==> config.mk <==
export PLATFORM = ihp-sg13g2
export DESIGN_NAME = vermibus_router
export DESIGN_NICKNAME = d
export VERILOG_FILES = /design/src/rtl/vermibus_router_pkg.sv /design/src/rtl/vermibus_watchdog.sv /design/src/rtl/vermibus_router.sv
export SDC_FILE = /design/constraint.sdc
export NUM_CORES = 1
export LEC_CHECK = 0
export BUFFER_PORTS_ARGS = -buffer_cell sg13g2_buf_2
export CAP_MARGIN = 0
export CORE_MARGIN = 17
export CORE_UTILIZATION = 52
export DETAILED_ROUTE_END_ITERATION = 7
export GPL_TIMING_DRIVEN = 1
export PLACE_DENSITY_LB_ADDON = 0.05
export SETUP_SLACK_MARGIN = 0.4
export SLEW_MARGIN = 30
export SYNTH_ARGS = -nofsm -noshare
export SYNTH_HDL_FRONTEND = slang
export SYNTH_SLANG_ARGS = --single-unit
export TNS_END_PERCENT = 1
==> constraint.sdc <==
create_clock -name clk -period 3.13 [get_ports clk]
set_clock_uncertainty 0.05 [all_clocks]
set_input_delay 0.4695 -clock clk [delete_from_list [all_inputs] [get_ports clk]]
set_output_delay 0.4695 -clock clk [all_outputs]
set_load 0.02 [all_outputs]
==> src/rtl/vermibus_router_pkg.sv <==
// Shared types and the address-prefix decoder for the vermibus router.
package vermibus_router_pkg;

  localparam int MAX_DEVICES = 16;

  typedef enum logic [1:0] {
    ST_IDLE = 2'd0,
    ST_WAIT = 2'd1,
    ST_RESP = 2'd2
  } state_e;

  typedef enum logic [1:0] {
    ERR_NONE     = 2'd0,
    ERR_UNMAPPED = 2'd1,
    ERR_TIMEOUT  = 2'd2
  } err_code_e;

  typedef struct packed {
    logic       hit;
    logic [3:0] index;
  } decode_t;

  // Prefixes arrive zero-extended to 32 bits per slot; the lowest matching index wins.
  function automatic decode_t decode_prefix(input logic [31:0] address,
                                            input logic [MAX_DEVICES*32-1:0] prefixes,
                                            input int num_devices,
                                            input int prefix_width);
    decode_t r;
    r = '0;
    for (int i = 0; i < MAX_DEVICES; i++) begin
      if (!r.hit && (i < num_devices) &&
          ((address >> (32 - prefix_width)) == prefixes[i*32 +: 32])) begin
        r.hit   = 1'b1;
        r.index = 4'(i);
      end
    end
    return r;
  endfunction

endpackage

==> src/rtl/vermibus_watchdog.sv <==
// Request-age counter; expire_o marks the last cycle a request may wait.
module vermibus_watchdog #(
  parameter int TIMEOUT_CYCLES = 256
) (
  input  logic clk,
  input  logic reset,
  input  logic clear_i,
  input  logic enable_i,
  output logic expire_o
);

  logic [15:0] count_q, count_d;

  always_comb begin
    count_d = count_q;
    if (clear_i) begin
      count_d = '0;
    end else if (enable_i) begin
      count_d = count_q + 16'd1;
    end
  end

  always_ff @(posedge clk or posedge reset) begin
    if (reset) begin
      count_q <= '0;
    end else begin
      count_q <= count_d;
    end
  end

  assign expire_o = (count_q == 16'(TIMEOUT_CYCLES - 1));

endmodule

==> src/rtl/vermibus_router.sv <==
// N-device data-bus router: prefix decode, latched target, watchdog, error capture, IRQ merge.
module vermibus_router
  import vermibus_router_pkg::*;
#(
  parameter int                                NUM_DEVICES       = 4,
  parameter int                                PREFIX_WIDTH      = 8,
  parameter logic [NUM_DEVICES*PREFIX_WIDTH-1:0] DEVICE_PREFIXES = {8'h00, 8'h80, 8'h81, 8'h82},
  parameter int                                TIMEOUT_CYCLES    = 256,
  parameter logic [31:0]                       ERROR_RDATA       = 32'hDEADBEEF,
  parameter bit                                REGISTER_RESPONSE = 1'b0,
  parameter logic [NUM_DEVICES-1:0]            IRQ_MASK          = '1
) (
  input  logic                      clk,
  input  logic                      reset,
  input  logic                      host_valid,
  input  logic [31:0]               host_address,
  input  logic [3:0]                host_wstrobe,
  input  logic [31:0]               host_wdata,
  output logic [31:0]               host_rdata,
  output logic                      host_ready,
  output logic                      host_irq,
  output logic [NUM_DEVICES-1:0]    dev_valid,
  output logic [31:0]               dev_address,
  output logic [3:0]                dev_wstrobe,
  output logic [31:0]               dev_wdata,
  input  logic [NUM_DEVICES*32-1:0] dev_rdata,
  input  logic [NUM_DEVICES-1:0]    dev_ready,
  input  logic [NUM_DEVICES-1:0]    dev_irq,
  output logic                      err_valid,
  output logic [1:0]                err_code,
  output logic [31:0]               err_address
);

  state_e      state_q, state_d;
  logic [3:0]  idx_q, idx_d;
  logic [31:0] rsp_q, rsp_d;
  logic        err_valid_q;
  err_code_e   err_code_q, err_code_d;
  logic [31:0] err_address_q;
  logic        err_set;
  logic        wd_clear, wd_enable, wd_expire;
  decode_t     dec;

  logic [MAX_DEVICES*32-1:0] prefixes_pad, rdata_pad;
  logic [MAX_DEVICES-1:0]    ready_pad, valid_pad;

  // Pad per-device vectors to the maximum so a 4-bit index is always in range.
  always_comb begin
    prefixes_pad = '0;
    rdata_pad    = '0;
    ready_pad    = '0;
    for (int i = 0; i < NUM_DEVICES; i++) begin
      prefixes_pad[i*32 +: 32] = 32'(DEVICE_PREFIXES[i*PREFIX_WIDTH +: PREFIX_WIDTH]);
    end
    rdata_pad[NUM_DEVICES*32-1:0] = dev_rdata;
    ready_pad[NUM_DEVICES-1:0]    = dev_ready;
  end

  assign dec = decode_prefix(host_address, prefixes_pad, NUM_DEVICES, PREFIX_WIDTH);

  always_comb begin
    state_d    = state_q;
    idx_d      = idx_q;
    rsp_d      = rsp_q;
    valid_pad  = '0;
    host_ready = 1'b0;
    host_rdata = '0;
    wd_clear   = 1'b1;
    wd_enable  = 1'b0;
    err_set    = 1'b0;
    err_code_d = err_code_q;
    case (state_q)
      ST_IDLE: begin
        if (host_valid && dec.hit) begin
          idx_d                = dec.index;
          valid_pad[dec.index] = 1'b1;
          if (ready_pad[dec.index]) begin
            if (REGISTER_RESPONSE) begin
              rsp_d   = rdata_pad[dec.index*32 +: 32];
              state_d = ST_RESP;
            end else begin
              host_ready = 1'b1;
              host_rdata = rdata_pad[dec.index*32 +: 32];
            end
          end else begin
            wd_clear  = 1'b0;
            wd_enable = 1'b1;
            state_d   = ST_WAIT;
          end
        end else if (host_valid) begin
          host_ready = 1'b1;
          err_set    = 1'b1;
          err_code_d = ERR_UNMAPPED;
        end
      end
      ST_WAIT: begin
        if (!host_valid) begin
          state_d = ST_IDLE;
        end else if (ready_pad[idx_q]) begin
          // A ready in the expiry cycle still counts as a normal completion.
          valid_pad[idx_q] = 1'b1;
          if (REGISTER_RESPONSE) begin
            rsp_d   = rdata_pad[idx_q*32 +: 32];
            state_d = ST_RESP;
          end else begin
            host_ready = 1'b1;
            host_rdata = rdata_pad[idx_q*32 +: 32];
            state_d    = ST_IDLE;
          end
        end else if (wd_expire) begin
          err_set    = 1'b1;
          err_code_d = ERR_TIMEOUT;
          if (REGISTER_RESPONSE) begin
            rsp_d   = ERROR_RDATA;
            state_d = ST_RESP;
          end else begin
            host_ready = 1'b1;
            host_rdata = ERROR_RDATA;
            state_d    = ST_IDLE;
          end
        end else begin
          valid_pad[idx_q] = 1'b1;
          wd_clear         = 1'b0;
          wd_enable        = 1'b1;
        end
      end
      ST_RESP: begin
        host_ready = 1'b1;
        host_rdata = rsp_q;
        state_d    = ST_IDLE;
      end
      default: state_d = ST_IDLE;
    endcase
    // Reset must silence the combinational request/response paths without waiting for an edge.
    if (reset) begin
      valid_pad  = '0;
      host_ready = 1'b0;
      host_rdata = '0;
    end
  end

  always_ff @(posedge clk or posedge reset) begin
    if (reset) begin
      state_q       <= ST_IDLE;
      idx_q         <= '0;
      rsp_q         <= '0;
      err_valid_q   <= 1'b0;
      err_code_q    <= ERR_NONE;
      err_address_q <= '0;
    end else begin
      state_q     <= state_d;
      idx_q       <= idx_d;
      rsp_q       <= rsp_d;
      err_valid_q <= err_set;
      err_code_q  <= err_code_d;
      if (err_set) begin
        err_address_q <= host_address;
      end
    end
  end

  vermibus_watchdog #(
    .TIMEOUT_CYCLES(TIMEOUT_CYCLES)
  ) u_watchdog (
    .clk     (clk),
    .reset   (reset),
    .clear_i (wd_clear),
    .enable_i(wd_enable),
    .expire_o(wd_expire)
  );

  assign dev_valid   = valid_pad[NUM_DEVICES-1:0];
  assign dev_address = host_address;
  assign dev_wstrobe = host_wstrobe;
  assign dev_wdata   = host_wdata;
  assign host_irq    = |(dev_irq & IRQ_MASK);
  assign err_valid   = err_valid_q;
  assign err_code    = err_code_q;
  assign err_address = err_address_q;

endmodule

== Word level (Yosys, flattened, before mapping) ==
Index checks and enable logic that the tools add are counted.
Storage, ports and cells
  register bits after elaboration: 57
  input port bits: 207
  logic and storage cells: 104
Cells by class
  add/subtract/negate cells: 1
  $lt $le $gt $ge: 4
  equal/unequal tests: 14
  shifts and indexed selects: 2
  mux-type cells: 60
  reduce and logical (&&, ||, !) cells: 17
Operator list (number)
  variable part select 512 x 10 -> 32 bit: 2
  two-way mux 32 bit: 6
  case mux 32 bit (2 select lines): 1
  two-way mux 16 bit: 2
  == test 8 bit (second input constant): 3
  two-way mux 1 bit: 21
  two-way mux 2 bit: 10
  two-way mux 4 bit: 5
  two-way mux 5 bit: 4
  adder 16 x 1 -> 16 bit (second input constant): 1
  == test 16 x 8 -> 1 bit (second input constant): 1
  != test 2 bit (second input constant): 6
  less-than comparator 4 x 5 -> 1 bit (second input constant): 2
  binary-select mux 1 bit (select 4 bit): 2
  demux 1 bit (select 4 bit): 2
  greater-or-equal comparator 4 x 1 -> 1 bit (second input constant): 2
  logical NOT 8 bit: 1
  case mux 2 bit (2 select lines): 2
  case mux 4 bit (2 select lines): 1
  logical AND 1 bit: 6
  case mux 1 bit (2 select lines): 3
  AND reduction 6 bit: 1
  != test 4 x 3 -> 1 bit (second input constant): 1
  nonzero test 2 bit: 2
  9 further kinds: 11

== Logic depth before layout (Yosys ltp) ==
Gate-level depths: netlist of the first run.
  word-level depth: 18
  depth in mapped cells: 9
  mapped depth without buffers: 5

== Modules after synthesis ==
A second synthesis of the first run with hierarchy kept.
Unflattened totals
  cell total of the unflattened synthesis: 637
  area, all modules: 9612.7 um^2
Modules (own cells, without submodules)
  vermibus_router: times used 1, cells each 552, area an instance 8144.8 um^2, sequential area each 1861.6 um^2
  vermibus_watchdog: times used 1, cells each 85, area an instance 1467.8 um^2, sequential area each 783.8 um^2

== Worst setup path before layout of the first run ==
OpenSTA, ideal clock, no wires.
  kind: input to output
  from: in reset
  to: out host_rdata[10]
  arrival time: 2.003 ns
  data required time: 2.610 ns
  path slack: 0.608 ns
  stages: 6
  cell sequence: inv_1 -> nand2_1 -> a21oi_2 -> buf_1 -> o21ai_1 -> o21ai_1
Between the ends
  longest elaborated chain between the ends: 1
RTL lines
  start, declared: RTL line vermibus_router.sv:14  | input logic reset,
  two-way mux 32 bit: RTL line vermibus_router.sv:135  | if (reset) begin
  end, declared: RTL line vermibus_router.sv:19  | output logic [31:0] host_rdata,
No other way between the ends.

== Worst setup path in the final report of the first run ==
  from: in host_address[26]
  to: out host_rdata[11]
Between the ends
  longest elaborated chain between the ends: 17
RTL lines
  start, declared: RTL line vermibus_router.sv:16  | input logic [31:0] host_address,
  == test 8 bit: RTL line vermibus_router_pkg.sv:32  | ((address >> (32 - prefix_width)) == prefixes[i*32 +: 32])) begin
  two-way mux 5 bit: RTL line vermibus_router_pkg.sv:31  | if (!r.hit && (i < num_devices) &&
  logical NOT 1 bit: RTL line vermibus_router_pkg.sv:31
  logical AND 1 bit: RTL line vermibus_router_pkg.sv:31
  two-way mux 5 bit: RTL line vermibus_router_pkg.sv:31
  logical NOT 1 bit: RTL line vermibus_router_pkg.sv:31
  logical AND 1 bit: RTL line vermibus_router_pkg.sv:31
  two-way mux 5 bit: RTL line vermibus_router_pkg.sv:31
  logical NOT 1 bit: RTL line vermibus_router_pkg.sv:31
  logical AND 1 bit: RTL line vermibus_router_pkg.sv:31
  two-way mux 5 bit *: RTL line vermibus_router_pkg.sv:31
  parallel branches: the longest is 3 deep, another holds variable part select 512 x 10 -> 32 bit
  two-way mux 32 bit *: RTL line vermibus_router.sv:74  | if (host_valid && dec.hit) begin
  case mux 32 bit (2 select lines) *: RTL line vermibus_router.sv:72  | case (state_q)
  two-way mux 32 bit *: RTL line vermibus_router.sv:135
Every way passes the cells marked *. The select of a mux whose other input is x is not followed.

==> run summary, run 1 <==
The run finished with clean final reports. Synthesis produced a netlist with a net count of 896. The number of global-route vias before repair came to 6048. The count of clock tree sinks came out at 54. The via-per-instance ratio came out at 6.43. Derived from the worst setup path, the maximum achievable clock frequency is 0.383 GHz.

The buffers plus inverters on the worst setup path is 4. The tap cell instance count came out at 0. The floorplan die area came out at 0.0296 mm2. The share of post-route cells with drive strength above 1 is 32.4%. The final sum of negative setup slack came out at 0 ps. Counting the fill cells in the layout gives 1034. The worst setup path is captured at a primary output. The final-report hold violation count is 0. The final period utilization is 83.3%. The post-layout minimum cycle time is 2610 ps. The startpoint class of the critical path is a primary input. The number of H-tree levels is 3. Clock tree synthesis selected as its root buffer the cell buf_4. The sequential share of the synthesized area came out at 26.7%. The mean post-synth cell area came out at 14.4 um2. After synthesis the cells add up to 0.00992 mm2. The number of buffers inserted to repair setup after CTS came out at 0. The power density over cell area came out at 142 mW/mm2. The layout overhead on the synthesized area is 19.9%. The share of the synthesized area in the top cell type came out at 26.7%. The detailed-routed wire length on Metal4 came out at 1380 um. The repair_antennas step left the layout with diodes totalling 0. The number of max-slew violations in the final report came to 0.

Measured along the x axis, the die boundary spans 172 um. The largest vdd supply drop came out at 2.30 mV. The area of the placeable core is 0.0187 mm2.

The cell class contributing the biggest share of worst-path delay is simple AND/OR/NAND/NOR gates. The pin count of the biggest net entering global routing came out at 9. The total of max-cap violations is 0. The total track usage came out at 11.8%. The total routed wirelength is 27500 um. The starting utilization of the core area came out at 52.9%. The routability congestion estimate from global placement came out at 0.596. The overall overflow remaining after global route is 0.

The number of port buffers came out at 275. The count of unresolved DRC violations after routing is 0. The residual antenna-violating net count after detailed routing came out at 0.

The number of distinct library cells after synthesis came out at 35. The number of buffers inserted during clock tree synthesis came out at 9. The post-synthesis register bit count is 54. The worst slew margin relative to its limit is 77.5%. In this run the power spent charging and discharging nets is 0.387 mW. The net count of the finished layout is 1134.

dfrbpq_1 takes more of the synthesized area than any other cell. The signal on the critical path passes through buf_2 -> or4_1 -> or3_1 -> a221oi_1 -> or3_1 -> buf_1 -> buf_1 -> o21ai_1 -> buf_2. The detailed-routing wirelength on Metal2 is 13800 um. The slowest stage of the critical path belongs to the cell or4_1.

The register share of total power is 58.5%. The violation count after the first detailed-routing iteration is 388. The actual transition at the worst max-transition pin is 564 ps. The via count is 5958. The first-pass GRT wire length is 40600 um. The overall die height came out at 172 um. Of the total power, combinational logic draws 26.8%. By startpoint and endpoint, the worst setup path is classified as primary input to primary output.

The initial antenna violation count is 0. The peak fanout along the critical path is 7. The site row count came out at 36. TritonCTS built the clock tree.

The routed length per instance is 29.6 um. The clock network burns 14.7% of the power. The count of final setup violators came out at 0. Leaving out fill and tap cells, the most frequent cell in the layout is buf_2. Data on the critical path is required at its endpoint by 2610 ps.

The number of hold buffers added after CTS was 0. In the layout the commonest cells are buf_2 (278), o21ai_1 (91), nand2_1 (86), buf_1 (79), a21oi_1 (67). Synthesis handed over a netlist of 689 instances. Among all flip-flop cells after synthesis, the most frequent one is dfrbpq_1. Setup repair after global routing left no endpoint under its margin. The peak per-stage delay on the critical path is 300 ps.

The final-layout worst hold slack is 267 ps. The top-level I/O count is 348. The data arrival time of the worst path came out at 2090 ps. In the detailed route, the total length drawn on Metal3 is 12300 um. The number of max-fanout violations in the final report was 0. The internal cell power is 1.30 mW. The reported leakage power came out at 495 nW. No sink is reached through more buffers than the 2 on the longest clock path. The number of search-and-repair iterations in the first detailed-routing pass came out at 5.

The CTS clock-pin slew for the worst setup and hold paths is 40 ps. In the post-synthesis netlist, the biggest area contributors are dfrbpq_1 (27%), mux4_1 (13%), o21ai_1 (8.3%), buf_1 (7.8%), nand2_1 (6.3%). The worst-skew pair later-pin latency is 230 ps. The worst hold path belongs to the class flop to flop.

The half-perimeter wire length after detailed placement is 23300 um. The number of warnings printed during yosys synthesis came out at 1. Net switching is 23.0% of the power.
worst paths after layout:
kind	from	endpoint	slack (ps)	cells past startpoint
min in group asynchronous	reset	idx_q[1]$_DFFE_PP0P_	670	3
max reg2reg	idx_q[1]$_DFFE_PP0P_	err_address[2]$_DFFE_PP0P_	1210	6
min	err_code[1]$_DFFE_PP0P_	err_code[1]$_DFFE_PP0P_	270	2
min reg2reg	err_code[1]$_DFFE_PP0P_	err_code[1]$_DFFE_PP0P_	270	2
max in group asynchronous	reset	err_address[22]$_DFFE_PP0P_	1570	6
max	host_address[26]	host_rdata[11]	520	9
through the flow:
| step | cell area, um2 | power, mW | utilization [%] | worst slack (ps) | instances |
|---|---|---|---|---|---|
| after floorplan | 9920 | 1.29 | - | 608 | 689 |
| after global placement | 11700 | 1.43 | 62.6 | 587 | 916 |
| after detailed placement | 11700 | 1.45 | 62.6 | 561 | 916 |
| after CTS | 11900 | 1.69 | 63.4 | 555 | 927 |
| after global routing | 11900 | 1.75 | 63.4 | 415 | 927 |
| final | 11900 | 1.68 | 63.4 | 521 | 927 |
worst register-to-register path, stage by stage (launching register included):
cell and delay, ps:
dfrbpq_1 280, mux4_1 380, nand4_1 120, nor2b_1 360, buf_2 240, buf_1 180, mux2_1 190
registers in the layout, summed over array words and instances, names as in the netlist:
signal              cells
idx_q                   2
state_q                 1
err_code                2
u_watchdog.count_q     16
err_valid               1
err_address            32
Yosys cell counts (3+ instances only):
cell and count:
buf_1 107, nor2_2 10, buf_8 3, or2_1 33
dfrbpq_1 54, nor2b_1 6, o21ai_1 91, buf_4 4
and2_1 3, a221oi_1 34, buf_2 10, nand4_1 7
or4_1 7, buf_16 6, nand2_1 86, nor3_1 5
nor2_1 15, mux4_1 33, a21oi_1 67, nand3_1 4
xnor2_1 7, xor2_1 8, nand2b_1 34, inv_1 10
mux2_1 32
power groups by stage:
stage	Sequential [mW]	Combinational [mW]	Clock (mW)
detailed placement	0.996	0.450	0
CTS	0.985	0.450	0.254
floorplan	1.02	0.271	0
global placement	0.996	0.437	0
global route	0.988	0.485	0.275
finish	0.985	0.452	0.248
cells by family (layout without fill, tap and decap cells):
| kind of cell | after synthesis | in the layout | share of synthesized area [%] |
|---|---|---|---|
| buffers and inverters | 140 | 378 | 13.3 |
| muxes | 65 | 65 | 18.5 |
| xor gates and xnor gates | 15 | 15 | 2.20 |
| and+or+nand+nor | 219 | 219 | 19.3 |
| DFF | 54 | 54 | 26.7 |
| AOI/OAI and AO/OA | 196 | 196 | 19.9 |
final cells by class:
class | instances | area (um2) | area share, %
inverter | 10 | 54.4 | 0.458
sequential | 54 | 2650 | 22.3
clock buffer | 9 | 131 | 1.10
timing repair buffer | 357 | 3100 | 26.0
multi-input combinational | 495 | 5950 | 50.0
clock inverter | 2 | 10.9 | 0.0916
repair_timing:
| action | CTS | global route |
|---|---|---|
| resized for setup | 0 | 1 |
| hold endpoints to repair | 0 | 0 |
| setup endpoints to repair | 0 | 1 |
routing by layer:
layer   part of all wire (%)  GRT usage [%]
Metal3                    45           18.5
Metal2                    50           29.4
Metal4                   5.0          0.400
Metal5                 0.011              0
Note: power is estimated with default switching activity, not from simulation.
==> inputs of run 2 (changes only) <==
--- a/config.mk
+++ b/config.mk
@@ -8,7 +8,7 @@
 export BUFFER_PORTS_ARGS = -buffer_cell sg13g2_buf_2
 export CAP_MARGIN = 0
 export CORE_MARGIN = 17
-export CORE_UTILIZATION = 52
+export CORE_UTILIZATION = 43
 export DETAILED_ROUTE_END_ITERATION = 7
 export GPL_TIMING_DRIVEN = 1
 export PLACE_DENSITY_LB_ADDON = 0.05
==> constraint.sdc (replaced) <==
create_clock -name clk -period 2.2 [get_ports clk]
set_clock_uncertainty 0.05 [all_clocks]
set_input_delay 0.33 -clock clk [delete_from_list [all_inputs] [get_ports clk]]
set_output_delay 0.33 -clock clk [all_outputs]
set_load 0.02 [all_outputs]
==> run 2 against run 1 <==
  * Critical path depth is 2 higher
  * Power rose by 54%
  * Flip-flop and latch count unchanged
==> run summary, run 2 (same netlist as run 1, synthesis figures left out) <==
The actual transition at the worst max-transition pin is 412 ps (was 564 ps). The number of global-route vias before repair is 6193 (was 6048). The floorplan die area is 0.0345 mm2 (was 0.0296 mm2). The hold buffer count at cts is 0 (unchanged). The root cell of the clock tree was buf_8 (was buf_4).

The die boundary width is 186 um (was 172 um). The final-report hold violation count is 0 (unchanged). The post-layout utilization of the core was 55.3% (was 63.4%). The overall die height is 186 um (was 172 um).

The worst-skew pair later-pin latency is 180 ps (was 230 ps). The number of max-fanout violations in the final report came out at 0 (unchanged). The starting utilization of the core area came out at 44.5% (was 52.9%).

The violation count after the first detailed-routing iteration is 339 (was 388). The area of the placeable core came out at 0.0223 mm2 (was 0.0187 mm2). The required time of the critical path is 1820 ps (was 2610 ps). The site row count came out at 39 (was 36).

The layout overhead on the synthesized area came out at 24.4% (was 19.9%). The number of placed instances, taps included is 932 (was 916). The worst slew margin relative to its limit came out at 83.6% (was 77.5%). The final cell count without fillers came out at 955 (was 927). The half-perimeter wire length after detailed placement is 24200 um (was 23300 um). The startpoint class of the critical path is a primary input (unchanged). For the finished layout, the period the worst path requires is 2050 ps. The data arrival time of the worst path came out at 1670 ps (was 2090 ps). The number of buffers inserted during clock tree synthesis is 9 (unchanged).

The final sum of negative setup slack is 0 ps (unchanged). The count of final setup violators came out at 0 (unchanged). The first-pass GRT wire length came out at 42200 um (was 40600 um). The total track usage was 10.5% (was 11.8%).

The overall overflow remaining after global route came out at 0 (unchanged). The cell class contributing the biggest share of worst-path delay is buffers and inverters (was simple AND/OR/NAND/NOR gates). The buffers plus inverters on the worst setup path is 7 (was 4). The total design power is 2.59 mW (was 1.68 mW). The total routed wirelength is 28800 um (was 27500 um). The via count was 5951 (was 5958). The power density over cell area is 210 mW/mm2 (was 142 mW/mm2). The final-stage net count is 1162 (was 1134). The final period utilization came out at 93.2%.

The summed area of non-filler cells in the final layout was 0.0123 mm2 (was 0.0119 mm2). The routability congestion estimate from global placement came out at 0.595 (was 0.596). The share of post-route cells with drive strength above 1 came out at 34.5% (was 32.4%). Most frequent cells in the layout: buf_2 (297), o21ai_1 (91), nand2_1 (85), buf_1 (81), a21oi_1 (67) (was buf_2 (278), o21ai_1 (91), nand2_1 (86), buf_1 (79), a21oi_1 (67)).

The peak per-stage delay on the critical path came out at 220 ps (was 300 ps). The number of flip-flops in the largest register is 32 (unchanged). The top-level I/O count is 348 (unchanged). Counting stages on the worst path, the most repeated cell is buf_1. The routed length per instance is 30.1 um (was 29.6 um).

The slowest cell on the critical path is or4_1 (unchanged). The count of unresolved DRC violations after routing is 0 (unchanged). The number of antenna cells inserted came to 0 (unchanged).

The reported leakage power is 689 nW (was 495 nW). The pin count of the biggest net entering global routing is 9 (unchanged). The residual antenna-violating net count after detailed routing was 0 (unchanged). Unrepaired setup endpoints after global routing: yes (was no). The number of H-tree levels is 3 (unchanged). For this run, the top clock speed supported by timing is 0.488 GHz.

The peak fanout along the critical path is 7 (unchanged). The class of the most critical hold timing path is flop to flop (unchanged). Outcome: completed (unchanged). The number of search-and-repair iterations in the first detailed-routing pass was 4 (was 5).

The endpoint kind of the worst setup timing path is a primary output (unchanged). The total of max-cap violations was 0 (unchanged). The type of the worst setup path is primary input to primary output (unchanged). The initial antenna violation count is 0 (unchanged). The maximum clock insertion buffer count is 2 (unchanged). Critical-path cell list: buf_16 -> or4_1 -> buf_8 -> nor4_2 -> a221oi_1 -> buf_1 -> buf_1 -> buf_1 -> buf_2 -> a221oi_1 -> buf_2 (was buf_2 -> or4_1 -> or3_1 -> a221oi_1 -> or3_1 -> buf_1 -> buf_1 -> o21ai_1 -> buf_2). The number of max-slew violations in the final report is 0 (unchanged). The most frequent standard cell in the layout excluding fill and tap cells is buf_2 (unchanged).

The CTS clock-pin slew for the worst setup and hold paths came out at 30 ps (was 40 ps). The area after detailed placement came out at 0.0119 mm2 (was 0.0117 mm2). The CTS tree is built (unchanged). The count of clock tree sinks came out at 54 (unchanged). The number of port buffers is 275 (unchanged). The tap cell instance count was 0 (unchanged). The via-per-instance ratio was 6.23 (was 6.43). The largest vdd supply drop came out at 3.96 mV (was 2.30 mV).
-- run 2: through the flow --
| stage | setup slack, ps | hold WS (ps) |
|---|---|---|
| final | 149 | 259 |
| after global routing | 44.7 | 271 |
| after global placement | 130 | 241 |
| after detailed placement | 81.7 | 252 |
| after floorplan | 421 | 238 |
| after CTS | 203 | 260 |
-- run 2: layer usage --
metal	track usage, %	wire, um
Metal5	0	4
Metal4	0.570	1060
Metal3	17.2	13300
Metal2	25.0	14400
-- run 2: worst paths after layout --
path	start	to	slack [ps]	cells after the start
setup / recovery	host_address[26]	host_ready	150	11
hold / removal	err_code[1]$_DFFE_PP0P_	err_code[1]$_DFFE_PP0P_	260	2
setup reg to reg	idx_q[1]$_DFFE_PP0P_	err_address[9]$_DFFE_PP0P_	460	6
hold reg to reg	err_code[1]$_DFFE_PP0P_	err_code[1]$_DFFE_PP0P_	260	2
max in group asynchronous	reset	err_address[24]$_DFFE_PP0P_	760	6
min in group asynchronous	reset	u_watchdog.count_q[9]$_DFF_PP0_	590	3
-- run 2: layout make-up --
type	count	area (um2)
Timing Repair Buffer	385	3450
Sequential cell	54	2650
Fill cell	1326	9960
Inverter	10	56.2
Multi-Input combinational cell	495	5950
Clock buffer	9	212
Clock inverter	2	10.9
-- run 2: repair_timing --
item | 4_1_cts | 5_1_grt
pin swaps | 4 | 4
setup buffers | 7 | 5
setup endpoints to repair | 35 | 73
resized for setup | 14 | 6
-- run 2: where the power goes --
part	switching, mW	internal (mW)
clock network	0.223	0.303
registers	0.0256	1.39
logic	0.327	0.322
-- run 2: worst reg2reg max path, stage delays in order, from the launching register on --
cell      delay [ps]
dfrbpq_1         310
mux4_1           380
nand4_1          120
nor2b_1          160
buf_2            170
buf_1            230
mux2_1           210
==> inputs of run 3 (changes only) <==
--- a/config.mk
+++ b/config.mk
@@ -16,5 +16,6 @@
 export SLEW_MARGIN = 30
 export SYNTH_ARGS = -nofsm -noshare
 export SYNTH_HDL_FRONTEND = slang
+export SYNTH_HIERARCHICAL = 1
 export SYNTH_SLANG_ARGS = --single-unit
 export TNS_END_PERCENT = 1
==> run 3 against run 2 <==
  * Worst setup slack gained 160 ps
  * Combinational power shrank 16%
  * Maximum frequency grew 8.5%
==> run summary, run 3 <==
The post-synthesis register bit count came to 54 (unchanged). The count of unresolved DRC violations after routing was 0 (unchanged). The routability congestion estimate from global placement came out at 0.546 (was 0.595). The post-synth net total came out at 844 (was 896). The final-report hold violation count is 0 (unchanged). The die boundary width was 184 um (was 186 um).

The starting utilization of the core area came out at 43.8% (was 44.5%). The initial antenna violation count came to 0 (unchanged). The first-pass GRT wire length is 43800 um (was 42200 um). The worst slew margin relative to its limit is 86.2% (was 83.6%).

The endpoint kind of the worst setup timing path is a primary output (unchanged). Post-synth top cells: buf_1 (109), mux2_1 (70), o21ai_1 (63) (was buf_1 (107), o21ai_1 (91), nand2_1 (86)). The hold buffer count at cts is 0 (unchanged). The number of filler instances in the final layout came out at 1262 (was 1326). The half-perimeter wire length after detailed placement came to 24600 um (was 24200 um). The overall overflow remaining after global route is 0 (unchanged).

The data arrival time of the worst path came out at 1510 ps (was 1670 ps). The total design power is 2.48 mW (was 2.59 mW). The class of the most critical hold timing path is flop to flop (unchanged).

The CTS clock-pin slew for the worst setup and hold paths is 30 ps (about the same). The floorplan die area is 0.0337 mm2 (was 0.0345 mm2). Outcome: completed (unchanged). The total track usage is 11.2% (was 10.5%). The number of antenna cells inserted is 0 (unchanged).

The most frequent cell after synthesis was buf_1 (unchanged). The peak fanout along the critical path is 6 (was 7). The overall die height is 184 um (was 186 um). The sequential share of the synthesized area is 27.5% (was 26.7%). The number of max-fanout violations in the final report is 0 (unchanged). The required time of the critical path is 1820 ps (about the same). The number of max-slew violations in the final report is 0 (unchanged).

The pin count of the biggest net entering global routing is 9 (unchanged). The number of buffers inserted during clock tree synthesis was 9 (unchanged). The share of the synthesized area in the top cell type came out at 27.5% (was 26.7%).

The final sum of negative setup slack was 0 ps (unchanged). The total area of multi-input combinational cells came to 0.00586 mm2 (was 0.00595 mm2). The sequential cell area was 0.00265 mm2 (about the same). The CTS tree is built (unchanged).

The number of H-tree levels came out at 3 (unchanged). The total of max-cap violations is 0 (unchanged). The reported leakage power came out at 660 nW (was 689 nW).

The number of warnings printed during yosys synthesis came to 4 (was 1). The share of post-route cells with drive strength above 1 is 36.5% (was 34.5%). The count of final setup violators came out at 0 (unchanged). The number of port buffers was 275 (unchanged). The mean post-synth cell area is 15.1 um2 (was 14.4 um2).

The number of global-route vias before repair is 6254 (was 6193). The post-layout utilization of the core is 57.1% (was 55.3%). The site row count is 39 (unchanged).

The number of flip-flops in the largest register was 32 (unchanged). The via-per-instance ratio is 6.32 (was 6.23). The count of clock tree sinks came out at 54 (unchanged). The cell count after synthesis is 637 (was 689). The actual transition at the worst max-transition pin came to 345 ps (was 412 ps). The final-stage net count is 1130 (was 1162). The top-level I/O count came out at 348 (unchanged). The root cell of the clock tree is buf_8 (unchanged). The area after detailed placement is 0.0119 mm2 (about the same). The violation count after the first detailed-routing iteration came out at 333 (was 339). The final period utilization came out at 85.9% (was 93.2%).

The startpoint class of the critical path is a primary input (unchanged). The worst-skew pair later-pin latency came out at 170 ps (was 180 ps). Cells taking the most area after synthesis: dfrbpq_1 (28%), mux2_1 (13%), mux4_1 (13%), buf_1 (8.2%), o21ai_1 (5.9%) (was dfrbpq_1 (27%), mux4_1 (13%), o21ai_1 (8.3%), buf_1 (7.8%), nand2_1 (6.3%)).

The post-layout minimum cycle time is 1890 ps (was 2050 ps). The total routed wirelength was 29400 um (was 28800 um). Unrepaired setup endpoints after global routing: yes (unchanged). The largest area contributor in the netlist is dfrbpq_1 (unchanged). The layout overhead on the synthesized area came out at 30.2% (was 24.4%). The via count came out at 5836 (was 5951). The power density over cell area was 198 mW/mm2 (was 210 mW/mm2). The maximum clock frequency is 0.529 GHz (was 0.488 GHz). The area of the placeable core came to 0.0219 mm2 (was 0.0223 mm2). The tap cell instance count is 0 (unchanged).

The largest vdd supply drop is 2.29 mV (was 3.96 mV). The summed area of non-filler cells in the final layout came out at 0.0125 mm2 (was 0.0123 mm2). The routed length per instance came to 31.8 um (was 30.1 um). The summed instance area of the synthesized netlist came out at 0.00961 mm2 (was 0.00992 mm2).

The residual antenna-violating net count after detailed routing is 0 (unchanged). The number of search-and-repair iterations in the first detailed-routing pass came out at 5 (was 4). The number of distinct library cells after synthesis came out at 29 (was 35).

Most frequent cells in the layout: buf_2 (299), buf_1 (88), mux2_1 (70), o21ai_1 (63), dfrbpq_1 (53) (was buf_2 (297), o21ai_1 (91), nand2_1 (85), buf_1 (81), a21oi_1 (67)). The most frequent standard cell in the layout excluding fill and tap cells is buf_2 (unchanged). The type of the worst setup path is primary input to primary output (unchanged). The maximum clock insertion buffer count is 2 (unchanged).

The predominant post-synthesis flop cell was dfrbpq_1 (unchanged).
[run 3: through the flow]
step,instances,setup WS [ps],hold WS [ps]
final,923,310,237
after global routing,923,207,262
after CTS,922,312,236
after detailed placement,894,48.5,227
after global placement,894,61.3,231
after floorplan,637,387,215
[run 3: worst max-delay path, cell delays in order]
cell and delay [ps]:
buf_16 60, nor4_2 120, buf_2 120, buf_2 90, and4_1 150, o21ai_1 100
nand4_1 70, buf_4 140, buf_4 130, o21ai_1 80, buf_2 110
[run 3: power breakdown]
part | internal, mW | total [mW] | switching (mW)
combinational | 0.273 | 0.546 | 0.273
clock | 0.304 | 0.534 | 0.229
sequential | 1.38 | 1.40 | 0.0188
[run 3: final timing paths]
| check | from | endpoint | slack (ps) | cells after the start |
|---|---|---|---|---|
| worst max-delay path | host_address[30] | host_rdata[12] | 310 | 11 |
| worst min-delay path | u_watchdog/count_q[7]$_DFFE_PP0P_ | u_watchdog/count_q[7]$_DFFE_PP0P_ | 240 | 2 |
| worst max register to register | idx_q[0]$_DFFE_PP0P_ | u_watchdog/count_q[14]$_DFFE_PP0P_ | 440 | 9 |
| worst min register to register | u_watchdog/count_q[7]$_DFFE_PP0P_ | u_watchdog/count_q[7]$_DFFE_PP0P_ | 240 | 2 |
| max in group asynchronous | reset | err_address[1]$_DFFE_PP0P_ | 1080 | 4 |
| min in group asynchronous | reset | u_watchdog/count_q[7]$_DFFE_PP0P_ | 390 | 2 |
[run 3: area by class of cell]
class	instances	area share (%)
Clock buffer	9	1.70
Clock inverter	2	0.0870
Inverter	16	0.696
Multi-Input combinational cell	438	46.8
Sequential cell	54	21.1
Timing Repair Buffer	404	29.6
[run 3: routing by layer]
metal,up-vias,track usage [%],routed length (um),share of wire [%]
Metal2,2733,26.8,14900,51
Metal3,167,18.3,13400,46
Metal4,3,0.466,1040,3.5
Metal1,2933,-,-,-
Metal5,-,0,10,0.034
[run 3: timing repair]
action / 4_1_cts / 5_1_grt
endpoints found under the setup margin: 46 / 70
pin swaps: 10 / 2
gates resized for setup: 52 / 8
setup buffers: 17 / 1
[run 3: cell families after synthesis]
kind of cell / Yosys count / share of synthesized area, %
AO/OA/AOI/OAI: 141 / 15.2
XOR/XNOR: 13 / 1.96
buffers and inverters: 145 / 12.0
flip-flops: 54 / 27.5
multiplexers: 103 / 26.3
AND/OR/NAND/NOR: 181 / 17.1
